## src/rtl/execute_stage.sv

```systemverilog
// execute_stage
//   Execute stage of the 5-stage pipeline. It performs the ALU operation,
//   resolves branches and jumps, and registers the results into the
//   execute-to-memory pipeline register. Decode cannot be flushed, so this
//   stage squashes the SQUASH_SLOTS wrong-path instructions that follow a
//   redirect.
//
// Ports
//   clk, reset                 clock, synchronous active-high reset
//   RegWriteE .. ALUSrcE       decode-register control bits
//   ResultSrcE [1:0]           result select (00 ALU, 01 mem, 10 PC+1)
//   ALUControlE [2:0]          ALU operation
//   RD1E, RD2E, ImmExtE [18:0] operand A, operand B / store data, immediate
//   PCE [14:0], RDE [4:0]      PC and destination of the E instruction
//   FlushE                     hazard-unit bubble request
//   PCSrcE, PCTargetE          combinational fetch redirect
//   *M outputs                 execute-to-memory pipeline register
module execute_stage #(
  parameter int SQUASH_SLOTS = 2
) (
  input  logic        clk,
  input  logic        reset,
  input  logic        RegWriteE,
  input  logic        MemWriteE,
  input  logic        JumpE,
  input  logic        BranchE,
  input  logic        ALUSrcE,
  input  logic [1:0]  ResultSrcE,
  input  logic [2:0]  ALUControlE,
  input  logic [18:0] RD1E,
  input  logic [18:0] RD2E,
  input  logic [18:0] ImmExtE,
  input  logic [14:0] PCE,
  input  logic [4:0]  RDE,
  input  logic        FlushE,
  output logic        PCSrcE,
  output logic [14:0] PCTargetE,
  output logic        RegWriteM,
  output logic        MemWriteM,
  output logic [1:0]  ResultSrcM,
  output logic [18:0] ALUResultM,
  output logic [18:0] WriteDataM,
  output logic [14:0] PCPlus1M,
  output logic [4:0]  RdM
);

  logic [18:0] src_a;
  logic [18:0] src_b;
  logic [18:0] alu_result;
  logic [18:0] cmp_diff;
  logic [4:0]  shamt;
  logic        zero;
  logic        slt;
  logic        kill;
  logic [14:0] pc_plus1;
  logic [1:0]  squash_cnt;

  assign src_a = RD1E;
  assign src_b = ALUSrcE ? ImmExtE : RD2E;
  assign shamt = src_b[4:0];
  assign slt   = $signed(src_a) < $signed(src_b);

  // Branch compare has its own subtractor so ZeroE does not depend on the
  // ALU operation selected for this instruction.
  assign cmp_diff = src_a - src_b;
  assign zero     = (cmp_diff == 19'd0);

  always_comb begin
    alu_result = '0;
    case (ALUControlE)
      3'b000:  alu_result = src_a + src_b;
      3'b001:  alu_result = src_a - src_b;
      3'b010:  alu_result = src_a & src_b;
      3'b011:  alu_result = src_a | src_b;
      3'b100:  alu_result = src_a ^ src_b;
      // Shift amounts of 19..31 would shift everything out; force 0 explicitly.
      3'b101:  alu_result = (shamt >= 5'd19) ? 19'd0 : (src_a << shamt);
      3'b110:  alu_result = (shamt >= 5'd19) ? 19'd0 : (src_a >> shamt);
      default: alu_result = {18'd0, slt};
    endcase
  end

  assign pc_plus1  = PCE + 15'd1;
  assign PCTargetE = PCE + ImmExtE[14:0];

  // A squashed branch/jump must neither redirect nor reload the counter.
  assign kill   = FlushE | (squash_cnt != 2'd0);
  assign PCSrcE = ~kill & (JumpE | (BranchE & zero));

  always_ff @(posedge clk) begin
    if (reset) begin
      squash_cnt <= 2'd0;
    end else if (PCSrcE) begin
      squash_cnt <= 2'(SQUASH_SLOTS);
    end else if (squash_cnt != 2'd0) begin
      squash_cnt <= squash_cnt - 2'd1;
    end
  end

  always_ff @(posedge clk) begin
    if (reset || kill) begin
      RegWriteM  <= 1'b0;
      MemWriteM  <= 1'b0;
      ResultSrcM <= 2'b00;
      ALUResultM <= '0;
      WriteDataM <= '0;
      PCPlus1M   <= '0;
      RdM        <= '0;
    end else begin
      RegWriteM  <= RegWriteE;
      MemWriteM  <= MemWriteE;
      ResultSrcM <= ResultSrcE;
      ALUResultM <= alu_result;
      WriteDataM <= RD2E;
      PCPlus1M   <= pc_plus1;
      RdM        <= RDE;
    end
  end

endmodule

```

## config.mk

```make
export PLATFORM = asap7
export DESIGN_NAME = execute_stage
export DESIGN_NICKNAME = d
export VERILOG_FILES = /design/src/rtl/execute_stage.sv
export SDC_FILE = /design/constraint.sdc
export NUM_CORES = 1
export LEC_CHECK = 0
export BUFFER_PORTS_ARGS = -buffer_cell BUFx2_ASAP7_75t_R
export CAP_MARGIN = 20
export CELL_PAD_IN_SITES_DETAIL_PLACEMENT = 1
export CELL_PAD_IN_SITES_GLOBAL_PLACEMENT = 1
export CORE_MARGIN = 1
export CORE_UTILIZATION = 47
export CORNER = BC
export DETAILED_ROUTE_END_ITERATION = 10
export GPL_TIMING_DRIVEN = 0
export MAX_ROUTING_LAYER = M5
export PLACE_DENSITY = 0.89
export SETUP_SLACK_MARGIN = 30.0
export SLEW_MARGIN = 25
export SYNTH_ARGS = -nofsm -noshare
export SYNTH_HDL_FRONTEND = slang
export SYNTH_SLANG_ARGS = --single-unit
```

## constraint.sdc

```tcl
# times in ps, capacitances in fF
create_clock -name clk -period 1700 [get_ports clk]
set_input_delay 340 -clock clk [delete_from_list [all_inputs] [get_ports clk]]
set_output_delay 340 -clock clk [all_outputs]
set_load 5 [all_outputs]
```

==> flow_summary_export.csv, run 1 <==
group,metric,value,unit
drt,wl_m3,1.63,mm
setup_path,path_cells,"BUFx2 -> INVx2 -> BUFx4f -> AOI21x1 -> INVx1 -> BUFx2 -> BUFx2 -> FAx1 -> MAJx2 -> MAJx2 -> AO21x1 -> XOR2x2 -> AND5x1 -> AND5x1 -> AND5x2 -> AOI21x1 -> NOR2x1 -> BUFx2",
clock_network,cts_root_buffer,"BUFx4",
logic_synthesis,async_flop_share,0,%
drt,drtIter0Drc,225,
drt,drt_pass1_iterations,5,
sta,final_min_period_over_clock_period,67.5,%
logic_synthesis,synth_ff_type,"DFFHQNx1",
setup_path,cpMaxStageDelayCell,"FAx1",
final_layout,area_growth,15.3,%
sta,fin_crit,1148,ps
floorplanning,design.core.area,230,sq um
drt,route.m4.wl,462,um
clock_network,post_cts.repair.setup_buffers,0,
sta,holdWs,44.9,ps
clock_network,cts_max_path_buffers,2,
sta,tightest_slew,77.3,ps
grt,gr-usage-all-layers,17.7,%
floorplanning,initial_core_util,47.6,%
final_layout,utilization,54.9,%
logic_synthesis,yosys_warnings,1,
clock_network,cts_buffers,9,
logic_synthesis,synth_cell_types,43,
final_layout,nNetsFinal,1233,
setup_path,cpPeakStageDelay,34,ps
floorplanning,die_y,17.3,um
place,port_buffers,156,
logic_synthesis,synth_cells,967,
setup_path,cpLargestDelayFamily,"buffers and inverters",
setup_path,criticalPathCategory,"primary input to primary output",
floorplanning,io_pins,168,
setup_path,startpoint_type,"primary input",
logic_synthesis,synth.avg_cell_area,0.113,sq um
drt,wl_per_cell,2.73,um
clock_network,cts_resized,0,
sta,finClkSkew,2.08,ps
drt,vias,9686,
logic_synthesis,ys_seq_elements,64,
logic_synthesis,syn_area,110,sq um
grt,grt_max_degree,14,
final_layout,most-common-layout-cells,"BUFx2 (210), AND2x2 (150), AO21x1 (124), INVx1 (111)",
power,peakVddDrop,0.808,mV
setup_path,end_kind,"primary output",
floorplanning,rows,56,
sta,rsz0062_at_grt,"false",
logic_synthesis,syn_nets,1066,
grt,grt_first_pass_wirelength,5.08,mm
clock_network,clkSinkCount,64,
grt,grt_pass1_vias,9146,
logic_synthesis,synth_top_area_share,17.0,%
drt,routed_wl,3.41,mm
sta,final-hold-violation-count,0,
drt,antenna_left,0,
place,gp_congestion,0.798,
setup_path,worstPathRequired,1360,ps
final_layout,drive_gt1_share,54.6,%
sta,final_max_slew_viol_count,0,
sta,fin_setup_tns,0,ps
final_layout,antennaDiodeCount,0,
setup_path,cp_common_cell,"BUFx2",
grt,gr-total-overflow,0,
clock_network,cts_max_level,3,
floorplanning,fp.dieArea,298,sq um
floorplanning,die_x,17.3,um
clock_network,clk_pin_slew,18,ps
setup_path,worstPathArrival,808,ps
place,hpwl,2.90,mm
setup_path,critPathMaxFanout,10,
logic_synthesis,synth_area_leaders,"DFFHQNx1 (17%), AND2x2 (12%), AO21x1 (9.9%)",
logic_synthesis,yosysTopAreaCell,"DFFHQNx1",
drt,m2Wirelength,1.14,mm
logic_synthesis,synth.yosys.seq_area_share,17.0,%
hold_path,min_path_type,"flop to flop",
job,cap_viol_max_count,0,
setup_path,crit_buf_inv,7,
drt,vias_per_cell,7.74,
clock_network,cts_hold_buf,0,
drt,drc,0,
final_layout,design_area,126,sq um
clock_network,cts_tree,"built",
sta,slew_headroom,75.9,%
sta,clock.fmax,871,MHz
run_status,status,"completed",
sta,setup_viol,0,
final_layout,layout_commonest_cell,"BUFx2",
power,total_power,252,uW
power,p_leak,0.0880,uW
power,power_density,1990,nW/um^2
place,dpl-instance-area,124,sq um
clock_network,clock_latency,48,ps
-- layer usage --
layer  vias up  part of all wire, %  track usage, %
M7           -                    0               -
M6           0                    0               -
M5           0                  5.2            4.39
M4         157                   14            5.73
M3         781                   48            27.6
M2        5116                   34            28.8
M1        3632                    -               -
-- power breakdown --
part | leakage (uW) | internal (uW) | switching, uW
Sequential | 0.0105 | 59.8 | 0.789
Combinational | 0.0759 | 69.0 | 72.3
Clock | 0.00159 | 23.1 | 26.7
-- cell usage after synthesis, drive strengths merged, types with 2 or more instances --
| cell | count |
|---|---|
| AOI211 | 2 |
| NOR2 | 26 |
| AOI22 | 2 |
| OR4 | 7 |
| XOR2 | 24 |
| OR3 | 13 |
| MAJ | 64 |
| AOI21 | 20 |
| OAI21 | 10 |
| AO22 | 9 |
| NAND2 | 36 |
| INV | 112 |
| AND2 | 150 |
| AO32 | 9 |
| OA31 | 3 |
| OR2 | 18 |
| FA | 9 |
| DFFHQN | 64 |
| AO221 | 27 |
| AND3 | 34 |
| AND5 | 6 |
| BUF | 58 |
| OA21 | 24 |
| OAI22 | 2 |
| OA22 | 2 |
| OA211 | 27 |
| AO222 | 9 |
| AO21 | 126 |
| XNOR2 | 64 |
| NAND3 | 3 |
-- path summary, 6_finish.rpt --
kind	startpoint	end	slack (ps)	cells after the start
max	ALUSrcE	PCSrcE	552	18
max reg2reg	squash_cnt[1]$_SDFFE_PP0P_	ALUResultM[18]$_SDFF_PP0_	1484	8
min reg2reg	squash_cnt[0]$_SDFFE_PP0P_	squash_cnt[0]$_SDFFE_PP0P_	45	1
min	squash_cnt[0]$_SDFFE_PP0P_	squash_cnt[0]$_SDFFE_PP0P_	45	1
-- cells by family (layout without fill, tap and decap cells) --
group / Yosys count / after routing / share of synthesized area (%)
AOI/OAI and AO/OA: 276 / 276 / 27.9
buffers and inverters: 170 / 342 / 8.48
xor gates and xnor gates: 88 / 88 / 12.9
and+or+nand+nor: 296 / 296 / 24.4
adders and majority gates: 73 / 73 / 9.34
DFF: 64 / 64 / 17.0
-- area by class of cell --
| cell class | instances | area, sq um |
|---|---|---|
| clock buffer | 10 | 1.36 |
| timing repair buffer | 156 | 11.4 |
| sequential | 64 | 18.7 |
| tap | 112 | 3.27 |
| multi-input combinational | 733 | 81.6 |
| clock inverter | 6 | 0.787 |
| inverter | 112 | 4.91 |
| fill | 1807 | 104 |
| buffer | 58 | 4.37 |
-- stage by stage --
stage	instances	setup WS, ps
5_1_grt	1251	544
3_5_place_dp	1235	561
4_1_cts	1251	559
2_1_floorplan	967	643
6_report	1251	552
3_3_place_gp	1235	561
-- registers in the layout (all words and copies together), names as in the netlist --
register	count
MemWriteM	1
squash_cnt	2
RdM	5
PCPlus1M	15
RegWriteM	1
ALUResultM	19
WriteDataM	19
ResultSrcM	2
Power figures use the tool's default switching activity.
==> inputs of run 2 (changes only) <==
Settings changed: CORE_UTILIZATION 47 to 44, PLACE_DENSITY 0.89 to 0.84.
Clock period 1700 ps to 1160 ps, I/O delays scaled along.
==> flow_summary_export.csv, run 2 (same netlist as run 1, synthesis figures left out) <==
group,metric,value,unit
run_status,status,"completed",
setup_path,startpoint_type,"primary input",
sta,slew_headroom,74.0,%
clock_network,cts_hold_buf,0,
setup_path,critPathMaxFanout,10,
final_layout,area_growth,15.5,%
setup_path,cp_common_cell,"BUFx2",
power,peakVddDrop,1.12,mV
grt,grt_pass1_vias,9073,
floorplanning,design.core.area,246,sq um
setup_path,criticalPathCategory,"primary input to primary output",
clock_network,cts_max_path_buffers,2,
floorplanning,die_x,17.8,um
drt,vias_per_cell,7.79,
place,port_buffers,156,
setup_path,end_kind,"primary output",
clock_network,clock_latency,49,ps
job,cap_viol_max_count,0,
drt,drt_pass1_iterations,4,
final_layout,layout_commonest_cell,"BUFx2",
drt,wl_per_cell,2.69,um
final_layout,nNetsFinal,1233,
clock_network,cts_tree,"built",
setup_path,worstPathRequired,928,ps
drt,route.m4.wl,425,um
sta,final_max_slew_viol_count,0,
power,total_power,374,uW
setup_path,cpLargestDelayFamily,"buffers and inverters",
sta,finClkSkew,3.02,ps
final_layout,antennaDiodeCount,0,
hold_path,hold_end,"squash_cnt[0]$_SDFFE_PP0P_",
sta,fin_crit,928,ps
sta,final_min_period_over_clock_period,80.0,%
clock_network,cts_buffers,9,
setup_path,path_cells,"BUFx2 -> INVx2 -> BUFx4f -> AOI21x1 -> INVx1 -> BUFx2 -> BUFx2 -> FAx1 -> MAJx2 -> MAJx2 -> AO21x1 -> XOR2x2 -> AND5x1 -> AND5x1 -> AND5x2 -> AOI21x1 -> NOR2x1 -> BUFx2",
power,power_density,2960,nW/um^2
setup_path,r2r-start,"squash_cnt[1]$_SDFFE_PP0P_",
sta,clock.fmax,1080,MHz
floorplanning,initial_core_util,44.5,%
place,hpwl,2.87,mm
setup_path,cpMaxStageDelayCell,"BUFx2",
drt,routed_wl,3.37,mm
drt,highest_layer,"M5",
hold_path,min_path_type,"flop to flop",
sta,fin_setup_tns,0,ps
setup_path,reg2reg_slack,948,ps
grt,gr-usage-all-layers,16.5,%
clock_network,clkSinkCount,64,
sta,final-hold-violation-count,0,
setup_path,worstPathArrival,696,ps
drt,drc,0,
clock_network,cts_resized,0,
sta,tightest_slew,83.4,ps
clock_network,cts_root_buffer,"BUFx4",
grt,gr-total-overflow,0,
hold_path,hp-start,"squash_cnt[0]$_SDFFE_PP0P_",
floorplanning,die_y,17.8,um
clock_network,post_cts.repair.setup_buffers,0,
drt,wl_m3,1.57,mm
setup_path,crit_buf_inv,7,
clock_network,cts_max_level,3,
grt,grt_first_pass_wirelength,5.04,mm
power,p_leak,0.0883,uW
hold_path,whs_path_depth,1,
setup_path,r2r_end,"ALUResultM[18]$_SDFF_PP0_",
final_layout,most-common-layout-cells,"BUFx2 (210), AND2x2 (150), AO21x1 (124), INVx1 (111)",
final_layout,reg_top3,"ALUResultM x19, WriteDataM x19, PCPlus1M x15",
drt,vias,9776,
setup_path,rr_worst_depth,8,
clock_network,clk_pin_slew,18,ps
sta,setup_viol,0,
floorplanning,fp.dieArea,316,sq um
drt,m2Wirelength,1.22,mm
grt,grt_max_degree,13,
drt,antenna_left,0,
floorplanning,io_pins,168,
drt,drtIter0Drc,230,
sta,rsz0062_at_grt,"false",
place,gp_congestion,0.728,
floorplanning,rows,58,
setup_path,cpPeakStageDelay,33,ps
final_layout,drive_gt1_share,54.6,%
[run 2: worst max path at each step]
stage / slack, ps / cells after the start / to / startpoint
final: 232 / 18 / PCSrcE / ALUSrcE
after global placement: 235 / 18 / PCSrcE / ALUSrcE
after floorplan: 319 / 16 / PCSrcE / ALUSrcE
after detailed placement: 232 / 18 / PCSrcE / ALUSrcE
after CTS: 233 / 18 / PCSrcE / ALUSrcE
after global routing: 217 / 18 / PCSrcE / ALUSrcE
[run 2: layer usage]
metal / global-route usage [%] / up-vias
M1: - / 3632
M6: - / 0
M2: 28.5 / 5220
M7: - / -
M3: 24.9 / 783
M5: 3.73 / 0
M4: 4.83 / 141
[run 2: power breakdown]
part | internal (uW) | leakage [uW] | switching (uW) | total [uW]
clock | 43.8 | 0.00188 | 35.2 | 79.0
combinational | 101 | 0.0759 | 105 | 206
sequential | 87.7 | 0.0105 | 1.15 | 88.9
[run 2: final cells by class]
type | count | area, sq um
flip-flops and latches | 64 | 18.7
inverters | 112 | 4.91
clock buffers | 12 | 1.82
well taps | 116 | 3.38
clock inverters | 4 | 0.365
fillers | 1841 | 120
multi-input cells | 733 | 81.6
repair buffers | 156 | 11.4
plain buffers | 58 | 4.37
[run 2: through the flow]
| stage | cells | hold WS, ps | cell area, sq um | utilization, % | setup slack, ps |
|---|---|---|---|---|---|
| floorplan | 967 | 42.1 | 110 | - | 319 |
| global placement | 1239 | 43.5 | 124 | 50.5 | 235 |
| finish | 1255 | 44.3 | 127 | 51.4 | 232 |
| detailed placement | 1239 | 44.0 | 124 | 50.5 | 232 |
| global route | 1255 | 45.8 | 127 | 51.4 | 217 |
| CTS | 1255 | 44.5 | 127 | 51.4 | 233 |
